## src/rtl/load_store_unit.sv

```systemverilog
// Load/store unit: RV32I B/H/W/BU/HU loads with extension; sub-word stores via read-modify-write.
// Latency accept->response: load 2, SW 2, SB/SH 3, misaligned trap 1 (only with LSU_MISALIGN_TRAP_EN).
// Backpressure: oReady only in IDLE; the response is held stable until iRspReady is sampled high.
module load_store_unit (
    input  logic        iClk,
    input  logic        nRst,
    input  logic        iValid,
    output logic        oReady,
    input  logic        iStore,
    input  logic [2:0]  iFunct3,
    input  logic [31:0] iAddr,
    input  logic [31:0] iWData,
    output logic        oValid,
    input  logic        iRspReady,
    output logic [31:0] oRData,
    output logic        oFault,
    output logic        oMemEn,
    output logic        oMemReadnWrite,
    output logic [31:0] oMemAddr,
    output logic [31:0] oMemData,
    input  logic [31:0] iMemData
);

    typedef enum logic [2:0] {IDLE, LOAD, RMW_RD, WRITE, RESP} state_t;

    state_t      state;
    logic [2:0]  f3_q;
    logic [1:0]  lo_q;
    logic [15:0] wdata_q;
    logic        valid_q;
    logic        fault_q;
    logic [31:0] rdata_q;
    logic        mem_en_q;
    logic        mem_rnw_q;
    logic [31:0] mem_addr_q;
    logic [31:0] mem_data_q;

    logic [2:0]  f3_n;
    logic        misalign;
    logic [7:0]  ld_byte;
    logic [15:0] ld_half;
    logic [31:0] ld_ext;
    logic [31:0] st_merge;

    // Ready is combinational on state so it is low throughout reset.
    assign oReady         = (state == IDLE) && nRst;
    assign oValid         = valid_q;
    assign oRData         = rdata_q;
    assign oFault         = fault_q;
    assign oMemEn         = mem_en_q;
    assign oMemReadnWrite = mem_rnw_q;
    assign oMemAddr       = mem_addr_q;
    assign oMemData       = mem_data_q;

    // Normalise funct3: reserved codes and unsigned stores collapse to a word access.
    always_comb begin
        f3_n = 3'b010;
        case (iFunct3)
            3'b000, 3'b001, 3'b010: f3_n = iFunct3;
            3'b100, 3'b101:         f3_n = iStore ? 3'b010 : iFunct3;
            default:                f3_n = 3'b010;
        endcase
    end

    // Misalignment detection; without the trap the low address bits are simply ignored.
    always_comb begin
`ifdef LSU_MISALIGN_TRAP_EN
        misalign = (((f3_n == 3'b001) || (f3_n == 3'b101)) && iAddr[0]) ||
                   ((f3_n == 3'b010) && (iAddr[1:0] != 2'b00));
`else
        misalign = 1'b0;
`endif
    end

    // Load lane selection (little-endian) and sign/zero extension of the read word.
    always_comb begin
        ld_byte = 8'(iMemData >> {lo_q, 3'b000});
        ld_half = lo_q[1] ? iMemData[31:16] : iMemData[15:0];
        case (f3_q)
            3'b000:  ld_ext = {{24{ld_byte[7]}}, ld_byte};
            3'b100:  ld_ext = {24'h0, ld_byte};
            3'b001:  ld_ext = {{16{ld_half[15]}}, ld_half};
            3'b101:  ld_ext = {16'h0, ld_half};
            default: ld_ext = iMemData;
        endcase
    end

    // Sub-word store merge: replace the addressed byte/halfword of the read word.
    always_comb begin
        if (f3_q == 3'b000) begin
            st_merge = (iMemData & ~(32'h0000_00ff << {lo_q, 3'b000})) |
                       ({24'h0, wdata_q[7:0]} << {lo_q, 3'b000});
        end else begin
            st_merge = (iMemData & ~(32'h0000_ffff << {lo_q[1], 4'b0000})) |
                       ({16'h0, wdata_q} << {lo_q[1], 4'b0000});
        end
    end

    // Control FSM; all memory and response outputs are registered here.
    always_ff @(posedge iClk or negedge nRst) begin
        if (!nRst) begin
            state      <= IDLE;
            f3_q       <= 3'b000;
            lo_q       <= 2'b00;
            wdata_q    <= 16'h0;
            valid_q    <= 1'b0;
            fault_q    <= 1'b0;
            rdata_q    <= 32'h0;
            mem_en_q   <= 1'b0;
            mem_rnw_q  <= 1'b1;
            mem_addr_q <= 32'h0;
            mem_data_q <= 32'h0;
        end else begin
            case (state)
                IDLE: begin
                    if (iValid) begin
                        f3_q    <= f3_n;
                        lo_q    <= iAddr[1:0];
                        wdata_q <= iWData[15:0];
                        if (misalign) begin
                            valid_q <= 1'b1;
                            fault_q <= 1'b1;
                            rdata_q <= 32'h0;
                            state   <= RESP;
                        end else begin
                            mem_en_q   <= 1'b1;
                            mem_addr_q <= {2'b00, iAddr[31:2]};
                            if (!iStore) begin
                                mem_rnw_q <= 1'b1;
                                state     <= LOAD;
                            end else if (f3_n == 3'b010) begin
                                mem_rnw_q  <= 1'b0;
                                mem_data_q <= iWData;
                                state      <= WRITE;
                            end else begin
                                mem_rnw_q <= 1'b1;
                                state     <= RMW_RD;
                            end
                        end
                    end
                end
                LOAD: begin
                    rdata_q    <= ld_ext;
                    valid_q    <= 1'b1;
                    fault_q    <= 1'b0;
                    mem_en_q   <= 1'b0;
                    mem_rnw_q  <= 1'b1;
                    mem_addr_q <= 32'h0;
                    state      <= RESP;
                end
                RMW_RD: begin
                    mem_data_q <= st_merge;
                    mem_rnw_q  <= 1'b0;
                    state      <= WRITE;
                end
                WRITE: begin
                    mem_en_q   <= 1'b0;
                    mem_rnw_q  <= 1'b1;
                    mem_addr_q <= 32'h0;
                    mem_data_q <= 32'h0;
                    valid_q    <= 1'b1;
                    fault_q    <= 1'b0;
                    rdata_q    <= 32'h0;
                    state      <= RESP;
                end
                RESP: begin
                    if (iRspReady) begin
                        valid_q <= 1'b0;
                        fault_q <= 1'b0;
                        rdata_q <= 32'h0;
                        state   <= IDLE;
                    end
                end
                default: state <= IDLE;
            endcase
        end
    end

endmodule

```

## config.mk

```make
export PLATFORM = ihp-sg13g2
export DESIGN_NAME = load_store_unit
export DESIGN_NICKNAME = d
export VERILOG_FILES = /design/src/rtl/load_store_unit.sv
export SDC_FILE = /design/constraint.sdc
export NUM_CORES = 1
export LEC_CHECK = 0
export BUFFER_PORTS_ARGS = -buffer_cell sg13g2_buf_4
export CAP_MARGIN = 0
export CORE_MARGIN = 20
export CORE_UTILIZATION = 45
export CTS_BUF_LIST = sg13g2_buf_4 sg13g2_buf_8 sg13g2_buf_16
export CTS_CLUSTER_DIAMETER = 50
export DETAILED_ROUTE_END_ITERATION = 10
export PLACE_DENSITY = 0.76
export SETUP_SLACK_MARGIN = 0.05
export SYNTH_ARGS = -nofsm -noshare
export SYNTH_HDL_FRONTEND = slang
export SYNTH_SLANG_ARGS = --single-unit
export TNS_END_PERCENT = 10
```

## constraint.sdc

```tcl
create_clock -name iClk -period 3.1 [get_ports iClk]
set_input_delay 0.62 -clock iClk [delete_from_list [all_inputs] [get_ports iClk]]
set_output_delay 0.62 -clock iClk [all_outputs]
set_load 0.1 [all_outputs]
```

* After elaboration in Yosys (flattened, before gate mapping)
Index checks and enable logic that the tools add are counted.
** Word-level totals
- Memory bits (writable) :: 0
- Bits of input ports :: 104
- Output and inout port bits :: 101
- Memories :: 0
- Register bits after elaboration :: 124
- Bits in read-only memories :: 0
- Latch bits :: 0
** Operators by class
- Equal/unequal tests :: 16
- Multiply operators :: 0
- Mux-type cells :: 27
- $lt $le $gt $ge :: 0
- Div/mod/pow operators :: 0
- Shift-type cells :: 5
- Add/sub/neg operators :: 0
- Reductions and logical operators :: 19
- Bitwise operators :: 6
** Operator list (number)
- two-way mux 32 bit :: 6
- case mux 32 bit (3 select lines) :: 2
- case mux 32 bit (4 select lines) :: 1
- AND 32 bit :: 2
- NOT 32 bit :: 2
- OR 32 bit :: 2
- case mux 32 bit (2 select lines) :: 1
- << shifter 16 x 5 -> 32 bit :: 1
- << shifter 16 x 5 -> 32 bit (first input constant) :: 1
- << shifter 8 x 5 -> 32 bit :: 1
- << shifter 8 x 5 -> 32 bit (first input constant) :: 1
- right shift 32 x 5 -> 8 bit :: 1
- two-way mux 16 bit :: 1
- == test 3 bit (second input constant) :: 5
- == test 3 x 2 -> 1 bit (second input constant) :: 4
- case mux 3 bit (4 select lines) :: 1
- AND reduction 2 bit :: 6
- == test 3 x 1 -> 1 bit (second input constant) :: 3
- logical NOT 3 bit :: 3
- two-way mux 3 bit :: 3
- nonzero test 3 bit :: 3
- two-way mux 1 bit :: 6
- inequality test 2 bit (second input constant) :: 3
- case mux 1 bit (2 select lines) :: 3
- 9 further kinds :: 11

* Logic depth before layout (Yosys ltp)
Gate-level depths: netlist of the first run.
- Depth after elaboration :: 8
- Mapped depth :: 8

* Worst setup path after synthesis of the first run
No wires, ideal clock.
- Path kind :: input -> output
- Start :: in nRst
- End :: out oReady
- Data arrival time :: 960 ps
- Buffers on the path :: 0
- Stages on the path :: 1
- Data required time :: 2480 ps
- Slack :: 1520 ps
- Cells stage by stage :: and2_1
** On the way
- Word-level cells in the longest chain between the ends :: 1
** Ends and longest elaborated chain
- start: declaration :: line 6 : input logic nRst,
- logical AND 1 bit :: line 46 : assign oReady = (state == IDLE) && nRst;
- end: declaration :: line 8 : output logic oReady,
Every way passes these cells.

* Worst setup path in the final report of the first run
- Start :: reg state[0]
- End :: out oReady
** On the way
- Word-level cells in the longest chain between the ends :: 2
** Ends and longest elaborated chain
- start: declaration :: line 26 : state_t state;
- start signal: assignment :: line 102 : state <= IDLE;
- start signal: assignment :: line 124 : state <= RESP;
- start signal: assignment :: line 130 : state <= LOAD;
- logical NOT 3 bit :: line 46
- logical AND 1 bit :: line 46
Every way passes these cells.

==> metrics.md, run 1 <==
| Metric | Value |
|---|---|
| First-pass GRT wire length | `45100 microns` |
| P_int | `5940 uW` |
| Post-cts resize count | `0` |
| Skew final | `0.00647 ns` |
| Die area | `0.0410 sq mm` |
| RSZ-0062 raised after global routing | `false` |
| Multi-input gate area | `0.00479 sq mm` |
| Status | `finished, violations left` |
| WL Metal3 | `14200 microns` |
| Synth Warn # | `1` |
| Post-synthesis sequential area ratio | `0.499` |
| FF/Latch Area | `0.00593 sq mm` |
| Final wirelength | `30500 microns` |
| Synth cell count leaders | `dfrbpq_1 (121), nand2_1 (82), nand3_1 (77)` |
| IO Port Bufs | `201` |
| GPL Wtd Cong | `0.603` |
| Gr usage total | `0.0978` |
| Cells after Synth | `697` |
| Yosys top cell area share | `0.499` |
| WS Path Type | `register to output port` |
| Number of global-route vias before repair | `6133` |
| Max Cap Violations | `0` |
| DR vias/cell | `5.98` |
| Nets | `1072` |
| Peak VDD IR | `14.6 mV` |
| Synth area leaders | `dfrbpq_1 (50%), mux2_1 (10%), nand3_1 (5.9%), o21ai_1 (5.7%), nand2_1 (5.0%)` |
| Core Area | `0.0258 sq mm` |
| Setup-failing EPs final | `0` |
| RR Startpoint | `state[0]$_DFFE_PN0P_` |
| PwrDens | `602 mW/mm^2` |
| Clock Power Share | `0.222` |
| Sequential group share of total power | `0.343` |
| Simple-Gate Fraction of Synth Area | `0.165` |
| Failing checks | `max-fanout violations` |
| Top Ports | `205` |
| Highest clock rate | `561 MHz` |
| Chip Width | `203 microns` |
| Hold_ws | `0.287 ns` |
| Count leader, synth | `dfrbpq_1` |
| Fin. Hold Viols | `0` |
| Sink Count | `121` |
| Sw Share | `0.390` |
| Arrival time worst endpoint | `1.16 ns` |
| Tmin final | `1.78 ns` |
| Final Power | `9740 uW` |
| 1st-iter DRT viols | `272` |
| Final Util | `0.628` |
| Xor/xnor share of the synthesized area | `0` |
| Worst-Skew Late Latency | `0.36 ns` |
| Static Leakage | `0.746 uW` |
| Hpwl dp | `24600 microns` |
| HP Class | `register to register` |
| Area grow syn2layout | `36.1%` |
| Routed length on Metal2 | `15500 microns` |
| Pins Over Slew Limit | `0` |
| Combinational family with the most area after synthesis | `simple AND/OR/NAND/NOR gates` |
| Cell Area, Synth | `0.0119 sq mm` |
| Switching power | `3800 uW` |
| Number of synthesized register bits | `121` |
| Combinational share of power | `0.434` |
| Wirelength per Cell | `31.3 microns` |
| Post-CTS Hold Buffers | `0` |
| Register-to-register setup slack | `1.54 ns` |
| Pre-antenna DRT Iters | `4` |
| CTS clk-pin slew, worst paths | `0.03 ns` |
| Antenna violations before repair | `0` |
| WHS Path Cells | `2` |
| Post-synth top area cell | `dfrbpq_1` |
| Setup bufs post-CTS | `0` |
| Final antenna-violating net count | `0` |
| Max-fanout violation count | `1` |
| Cell variety after synth | `27` |
| Fill count | `1268` |
| Metal4 WL | `718 microns` |
| Slew HR | `0.809` |
| Startpoint Class | `register` |
| Avg Inst Size Synth | `17.1 sq um` |
| TritonCTS buffer count | `49` |
| Critical path data required time | `2.48 ns` |
| Vias | `5822` |
| Fin crit share | `0.575` |
| Post-synthesis mux area share | `0.104` |
| Fin Setup TNS | `0 ns` |
| Worst-margin pin slew | `0.479 ns` |
| Crit end category | `output port` |
| Share of cells above drive strength 1 | `0.272` |
| Core Rows | `42` |
| Worst-case reg-to-reg path depth | `8` |
| Worst setup path startpoint | `state[0]$_DFFE_PN0P_` |
| Drc violations | `0` |
| Maximum root-to-sink buffer count | `3` |
| Ys flop type | `dfrbpq_1` |
| Die Y-Extent | `203 microns` |
| Total grt overflow | `0` |
| Htree depth | `5` |
| CTS root buf | `buf_8` |
| Diode count | `0` |
| CTS tree | `built` |
| Hold path start | `oRData[6]$_DFFE_PN0P_` |
| Largest net degree at the start of global routing | `17` |
| Starting Density | `0.461` |
| Post-synthesis compound-gate area fraction | `0.134` |
| Critical-path maximum fanout | `6` |
| Tapcell count | `0` |
==> cells in the final DEF (no fill, tap or decap) <==
| master | instances |
|---|---|
| nor2_1 | 8 |
| buf_1 | 82 |
| or2_1 | 3 |
| inv_1 | 75 |
| mux2_1 | 66 |
| nor2b_1 | 20 |
| o21ai_1 | 75 |
| nor3_1 | 11 |
| buf_16 | 16 |
| mux4_1 | 1 |
| dfrbpq_1 | 121 |
| buf_4 | 201 |
| nand2_2 | 11 |
| nor3_2 | 2 |
| nor4_1 | 1 |
| tielo | 3 |
| buf_8 | 33 |
| nand2b_1 | 6 |
| nand2_1 | 82 |
| buf_2 | 2 |
| nand4_1 | 2 |
| a21o_1 | 33 |
| a21oi_1 | 6 |
| a221oi_1 | 30 |
| nand3b_1 | 1 |
| and2_1 | 4 |
| nand3_1 | 77 |
| or4_1 | 1 |
==> cell type report <==
class / count / share of cell area
Sequential cell: 121 / 0.366
Multi-Input combinational cell: 440 / 0.296
Timing Repair Buffer: 285 / 0.218
Clock buffer: 49 / 0.0930
Inverter: 68 / 0.0229
Clock inverter: 7 / 0.00235
Tie cell: 3 / 0.00135
==> registers in the layout, summed over array words and instances, names as in the netlist, 2 cells and up <==
signal,flops
f3_q,3
lo_q,2
oMemAddr,30
oMemData,32
oRData,32
state,3
wdata_q,16
==> final timing paths <==
kind | end
min in group asynchronous | oMemAddr[10]$_DFFE_PN0P_
worst max-delay path | oReady
worst min register to register | oRData[6]$_DFFE_PN0P_
worst max register to register | oMemAddr[7]$_DFFE_PN0P_
max in group asynchronous | oMemData[27]$_DFFE_PN0P_
worst min-delay path | oRData[6]$_DFFE_PN0P_
==> power groups by stage <==
stage                     registers, uW  clock network (uW)  logic (uW)
after floorplan                    4940                   0        1600
after global placement             3340                   0        4170
after detailed placement           3360                   0        4220
after CTS                          3350                2170        4230
after global routing               3390                2260        4450
final                              3340                2160        4230
==> metal layers <==
layer | vias up | track usage | share of wire
Metal5 | - | 0 | 0
Metal1 | 3028 | - | -
Metal3 | 122 | 0.163 | 0.47
Metal2 | 2672 | 0.236 | 0.51
Metal4 | 0 | 0 | 0.024
==> per-stage QoR <==
step	setup slack [ns]	cells	instance area, sq um
after floorplan	1.52	699	11900
after global placement	1.16	917	14600
after detailed placement	1.15	917	14600
after CTS	1.30	973	16200
after global routing	1.22	973	16200
final	1.32	973	16200
==> logic make-up (layout without fill, tap and decap cells) <==
| group | count (synthesis) | in the layout |
|---|---|---|
| buf+inv | 135 | 409 |
| other cells | 1 | 3 |
| mux | 67 | 67 |
| flops | 121 | 121 |
| compound gates | 144 | 144 |
| simple gates | 229 | 229 |
==> critical path, stage by stage (launching register included) <==
cell      delay (ns)
dfrbpq_1        0.24
nor3_1          0.23
and2_1          0.16
buf_4           0.17
No activity file was read; power rests on OpenSTA's default activity.
==> run 2, diff against run 1 <==
- ABC_AREA: default -> 1
- PLACE_DENSITY: 0.76 -> 0.78
- clock period: 3.1 -> 1.6 ns (I/O delays scaled with it)
==> metrics.md, run 2 <==
| Metric | Value |
|---|---|
| IO Port Bufs | `201` |
| Total grt overflow | `0` |
| HP Class | `input pin to register` |
| Final antenna-violating net count | `0` |
| Skew final | `0.00824 ns` |
| Core Rows | `43` |
| Number of global-route vias before repair | `6632` |
| Chip Width | `205 microns` |
| Dpl ws | `0.119 ns` |
| Avg Inst Size Synth | `14.3 sq um` |
| WS Path Type | `register to output port` |
| Sink Count | `121` |
| Fin. Hold Viols | `0` |
| First-pass GRT wire length | `47000 microns` |
| Yosys top cell area share | `0.481` |
| TritonCTS buffer count | `49` |
| Commonest non-fill, non-tap cell in the layout | `nand2_1` |
| Highest clock rate | `732 MHz` |
| Synth area leaders | `dfrbpq_1 (48%), nand2_1 (13%), o21ai_1 (5.4%), nor2_1 (5.4%), nand2_2 (5.2%)` |
| Die area | `0.0422 sq mm` |
| Setup-failing EPs final | `0` |
| Drc violations | `0` |
| Area grow syn2layout | `35.9%` |
| Hpwl dp | `25600 microns` |
| Crit path max-delay family | `simple AND/OR/NAND/NOR gates` |
| Commonest non-fill, non-tap cells in the layout | `nand2_1 (229), buf_4 (201), dfrbpq_1 (121), nor2_1 (91), inv_1 (86)` |
| Vias | `6365` |
| CTS root buf | `buf_8` |
| Setup bufs post-CTS | `0` |
| Cells after Synth | `863` |
| Diode count | `0` |
| Max stage delay on crit path | `0.24 ns` |
| Starting Density | `0.459` |
| Share of cells above drive strength 1 | `0.303` |
| Sw Share | `0.429` |
| Cell Area, Synth | `0.0123 sq mm` |
| Pins Over Slew Limit | `0` |
| Sequential group share of total power | `0.328` |
| Slowest stage cell on the critical path | `dfrbpq_1` |
| Tapcell count | `0` |
| Count leader, synth | `nand2_1` |
| Combinational share of power | `0.471` |
| Htree depth | `5` |
| 1st-iter DRT viols | `437` |
| Worst-Skew Late Latency | `0.37 ns` |
| Final WS setup | `0.233 ns` |
| Top Ports | `205` |
| CTS tree | `built` |
| Startpoint Class | `register` |
| Clock Power Share | `0.202` |
| Pre-antenna DRT Iters | `4` |
| Max Cap Violations | `0` |
| Tmin final | `1.37 ns` |
| Critical path data required time | `1.28 ns` |
| PwrDens | `1230 mW/mm^2` |
| Worst-margin pin slew | `0.343 ns` |
| Largest net degree at the start of global routing | `17` |
| Placed Cells | `1107` |
| Die Y-Extent | `205 microns` |
| Switching power | `8830 uW` |
| RSZ-0062 raised after global routing | `false` |
| Max-fanout violation count | `1` |
| Ys flop type | `dfrbpq_1` |
| Post-cts resize count | `0` |
| Gr usage total | `0.100` |
| Number of synthesized register bits | `121` |
| Nets | `1262` |
| Post-synth top area cell | `dfrbpq_1` |
| Final non-filler cell total | `1163` |
| Slew HR | `0.863` |
| P_int | `11800 uW` |
| DR vias/cell | `5.47` |
| Synth cell count leaders | `nand2_1 (229), dfrbpq_1 (121), nor2_1 (91)` |
| Fin crit share | `0.854` |
| Maximum root-to-sink buffer count | `3` |
| GPL Wtd Cong | `0.549` |
| Cell variety after synth | `27` |
| CP Buf/Inv Count | `1` |
| Synth Warn # | `1` |
| Arrival time worst endpoint | `1.05 ns` |
| Wirelength per Cell | `27.0 microns` |
| Crit end category | `output port` |
| CTS clk-pin slew, worst paths | `0.02 ns` |
| Post-synthesis sequential area ratio | `0.481` |
| Static Leakage | `0.762 uW` |
| Post-CTS Hold Buffers | `0` |
| Failing checks | `max-fanout violations` |
| Post-Layout Inst Area | `0.0168 sq mm` |
| Critical-path maximum fanout | `7` |
| Area of placed instances | `0.0152 sq mm` |
| Final Util | `0.624` |
| Core Area | `0.0268 sq mm` |
| Peak VDD IR | `20.5 mV` |
| Antenna violations before repair | `0` |
| Final wirelength | `31400 microns` |
| Fin Setup TNS | `0 ns` |
| Critical path, cell by cell | `nor2_2 > nand2_2 > nor2b_1 > buf_4` |
| Status | `finished, violations left` |
==> run 2: cell count changes after synthesis, moves of 10 or more <==
| cell | before | now |
|---|---|---|
| a21oi_2 | 0 | 17 |
| a21oi_1 | 6 | 29 |
| mux2_1 | 66 | 1 |
| nand2_2 | 11 | 59 |
| inv_1 | 68 | 79 |
| nand2b_1 | 6 | 18 |
| buf_2 | 25 | 15 |
| nor2_1 | 8 | 91 |
| a221oi_1 | 30 | 0 |
| nand3_1 | 77 | 46 |
| buf_4 | 18 | 8 |
| a21o_1 | 33 | 2 |
| nand2_1 | 82 | 229 |
| nor3_1 | 11 | 1 |
==> run 2: cell families (layout without fill, tap and decap cells) <==
group           Yosys count  count (layout)  synth area share
other cells               1               3          0.000589
flops                   121             121             0.481
mux                       1               1           0.00147
simple gates            474             474             0.312
buf+inv                 140             438             0.103
compound gates          126             126             0.101
==> run 2: final cells by class <==
type / count / area, sq um
clock inverters: 7 / 38.1
repair buffers: 294 / 3620
clock buffers: 49 / 1500
flip-flops and latches: 121 / 5930
fillers: 1433 / 10100
tie cells: 3 / 21.8
multi-input cells: 601 / 5120
inverters: 88 / 521
==> run 2: final timing paths <==
path,to,cells past startpoint,slack [ns],start
setup reg to reg,oMemData[19]$_DFFE_PN0P_,9,0.24,state[2]$_DFFE_PN0P_
max in group asynchronous,oMemData[19]$_DFFE_PN0P_,4,0.84,nRst
hold reg to reg,wdata_q[13]$_DFFE_PN0P_,2,0.29,wdata_q[13]$_DFFE_PN0P_
hold / removal,oMemAddr[20]$_DFFE_PN0P_,3,0.12,iAddr[22]
setup / recovery,oReady,4,0.23,state[2]$_DFFE_PN0P_
min in group asynchronous,oRData[1]$_DFFE_PN0P_,2,0.30,nRst
==> run 2: stage by stage <==
step,total power [uW],hold WS (ns)
2_1_floorplan,14100,0.268
3_3_place_gp,16300,0.281
3_5_place_dp,16400,0.283
4_1_cts,20700,0.0960
5_1_grt,21500,0.0917
6_report,20600,0.118
==> run 2: worst min-delay path, cell delays in order <==
cell     delay (ns)
buf_4          0.06
nand2_1        0.04
o21ai_1        0.04
==> run 2: power by group through the flow <==
stage	registers (uW)	clock network (uW)	logic [uW]
after detailed placement	6770	0	9670
after global placement	6740	0	9530
after CTS	6760	4180	9720
final	6750	4150	9700
after floorplan	10300	0	3770
after global routing	6860	4340	10300
==> run 2: per-layer routing <==
metal | global-route usage | vias up | wire, microns
Metal5 | 0 | - | 0
Metal1 | - | 3385 | -
Metal2 | 0.249 | 2828 | 16300
Metal3 | 0.160 | 152 | 14100
Metal4 | 0.00128 | 0 | 1060
==> run 3, diff against run 2 <==
- CORE_UTILIZATION: 45 -> 49
- PLACE_DENSITY: 0.78 -> 0.84
==> metrics.md, run 3 (synthesis gave the netlist of run 2 again) <==
| Metric | Value |
|---|---|
| Worst-Skew Late Latency | `0.37 ns` |
| RR Startpoint | `state[2]$_DFFE_PN0P_` |
| HP Class | `input pin to register` |
| Peak VDD IR | `26.0 mV` |
| Failing checks | `max-fanout violations` |
| Setup bufs post-CTS | `0` |
| First-pass GRT wire length | `46700 microns` |
| Worst-case reg-to-reg path depth | `9` |
| Diode count | `0` |
| Worst-margin pin slew | `0.347 ns` |
| Area grow syn2layout | `36.8%` |
| DR vias/cell | `5.63` |
| CTS clk-pin slew, worst paths | `0.02 ns` |
| Gr busiest metal | `Metal2` |
| RSZ-0062 raised after global routing | `false` |
| Final non-filler cell total | `1167` |
| Die area | `0.0394 sq mm` |
| Critical path destination | `oReady` |
| Fin crit share | `0.855` |
| R2R Path End | `oMemAddr[15]$_DFFE_PN0P_` |
| Worst setup path startpoint | `state[2]$_DFFE_PN0P_` |
| Slowest stage cell on the critical path | `dfrbpq_1` |
| Top Ports | `205` |
| Highest clock rate | `731 MHz` |
| Metal3 Use GR | `0.168` |
| Nets | `1266` |
| TritonCTS buffer count | `49` |
| Dpl ws | `0.171 ns` |
| Share of cells above drive strength 1 | `0.306` |
| Setup-failing EPs final | `0` |
| IO Port Bufs | `201` |
| WS Path Type | `register to output port` |
| Post-cts resize count | `0` |
| Commonest non-fill, non-tap cell in the layout | `nand2_1` |
| Post-CTS Hold Buffers | `0` |
| Critical path, cell by cell | `nor2_2 > nand2_2 > nor2b_1 > buf_4` |
| Fin Setup TNS | `0 ns` |
| Vias | `6567` |
| Max stage delay on crit path | `0.24 ns` |
| Status | `finished, violations left` |
| Starting Density | `0.502` |
| Commonest non-fill, non-tap cells in the layout | `nand2_1 (229), buf_4 (203), dfrbpq_1 (121), nor2_1 (91), inv_1 (86)` |
| Max-fanout violation count | `1` |
| Startpoint Class | `register` |
| Final wirelength | `30800 microns` |
| Pins Over Slew Limit | `0` |
| Drc violations | `0` |
| Register-to-register setup slack | `0.25 ns` |
| Gr usage total | `0.105` |
| Critical path data required time | `1.28 ns` |
| CTS tree | `built` |
| Largest net degree at the start of global routing | `17` |
| GPL Wtd Cong | `0.544` |
| Pre-antenna DRT Iters | `4` |
| Arrival time worst endpoint | `1.05 ns` |
| Fin. Hold Viols | `0` |
| Metal2 Usage GRT | `0.260` |
| 1st-iter DRT viols | `302` |
| Max Cap Violations | `0` |
| Hpwl dp | `25100 microns` |
| Final WS setup | `0.231 ns` |
| Slew HR | `0.862` |
| Static Leakage | `0.634 uW` |
| Maximum root-to-sink buffer count | `3` |
| Sink Count | `121` |
| Chip Width | `199 microns` |
| Antenna violations before repair | `0` |
| Placed Cells | `1111` |
| GR Util Metal4 | `0.00113` |
| Skew final | `0.0138 ns` |
| Die Y-Extent | `199 microns` |
| Wirelength per Cell | `26.4 microns` |
| PwrDens | `1230 mW/mm^2` |
| Critical-path maximum fanout | `7` |
| Total grt overflow | `0` |
| CTS root buf | `buf_8` |
| Tmin final | `1.37 ns` |
| Number of global-route vias before repair | `6678` |
| Htree depth | `5` |
| Final antenna-violating net count | `0` |
| Core Area | `0.0245 sq mm` |
| Crit end category | `output port` |
| Tapcell count | `0` |
| Core Rows | `41` |
-- run 3: report_power, final --
group / internal, uW / switching (uW)
clock network: 2970 / 1190
logic: 2790 / 7070
registers: 6140 / 597
total: 11900 / 8860
-- run 3: worst min path at each step --
stage | startpoint | end | cells past startpoint
2_1_floorplan | wdata_q[10]$_DFFE_PN0P_ | wdata_q[10]$_DFFE_PN0P_ | 2
3_3_place_gp | wdata_q[9]$_DFFE_PN0P_ | wdata_q[9]$_DFFE_PN0P_ | 2
3_5_place_dp | wdata_q[9]$_DFFE_PN0P_ | wdata_q[9]$_DFFE_PN0P_ | 2
4_1_cts | iAddr[12] | oMemAddr[10]$_DFFE_PN0P_ | 3
5_1_grt | iAddr[12] | oMemAddr[10]$_DFFE_PN0P_ | 3
6_report | iAddr[13] | oMemAddr[11]$_DFFE_PN0P_ | 3
-- run 3: final cells by class --
class,count,area [sq um]
Clock buffer,49,1500
Clock inverter,7,38.1
Fill cell,1157,7690
Inverter,88,521
Multi-Input combinational cell,601,5120
Sequential cell,121,5930
Tie cell,3,21.8
Timing Repair Buffer,298,3730
-- run 3: per-layer routing --
| layer | wire length, microns | vias up |
|---|---|---|
| Metal5 | 13 | - |
| Metal3 | 14000 | 171 |
| Metal2 | 15700 | 3004 |
| Metal1 | - | 3389 |
| Metal4 | 1140 | 3 |
-- run 3: metrics by stage --
| stage | utilization | hold slack, ns | cell area (sq um) | power, uW |
|---|---|---|---|---|
| after CTS | 0.687 | 0.0980 | 16900 | 20800 |
| after detailed placement | 0.624 | 0.284 | 15300 | 16600 |
| after floorplan | - | 0.268 | 12300 | 14100 |
| after global routing | 0.687 | 0.0944 | 16900 | 21700 |
| final | 0.687 | 0.120 | 16900 | 20800 |
| after global placement | 0.624 | 0.280 | 15300 | 16400 |
-- run 3: critical path: cells and delay by family, from the launching register on --
| family | cells | cell delay, ns |
|---|---|---|
| buffers and inverters | 1 | 0.18 |
| flip-flops | 1 | 0.24 |
| AND/OR/NAND/NOR | 3 | 0.26 |
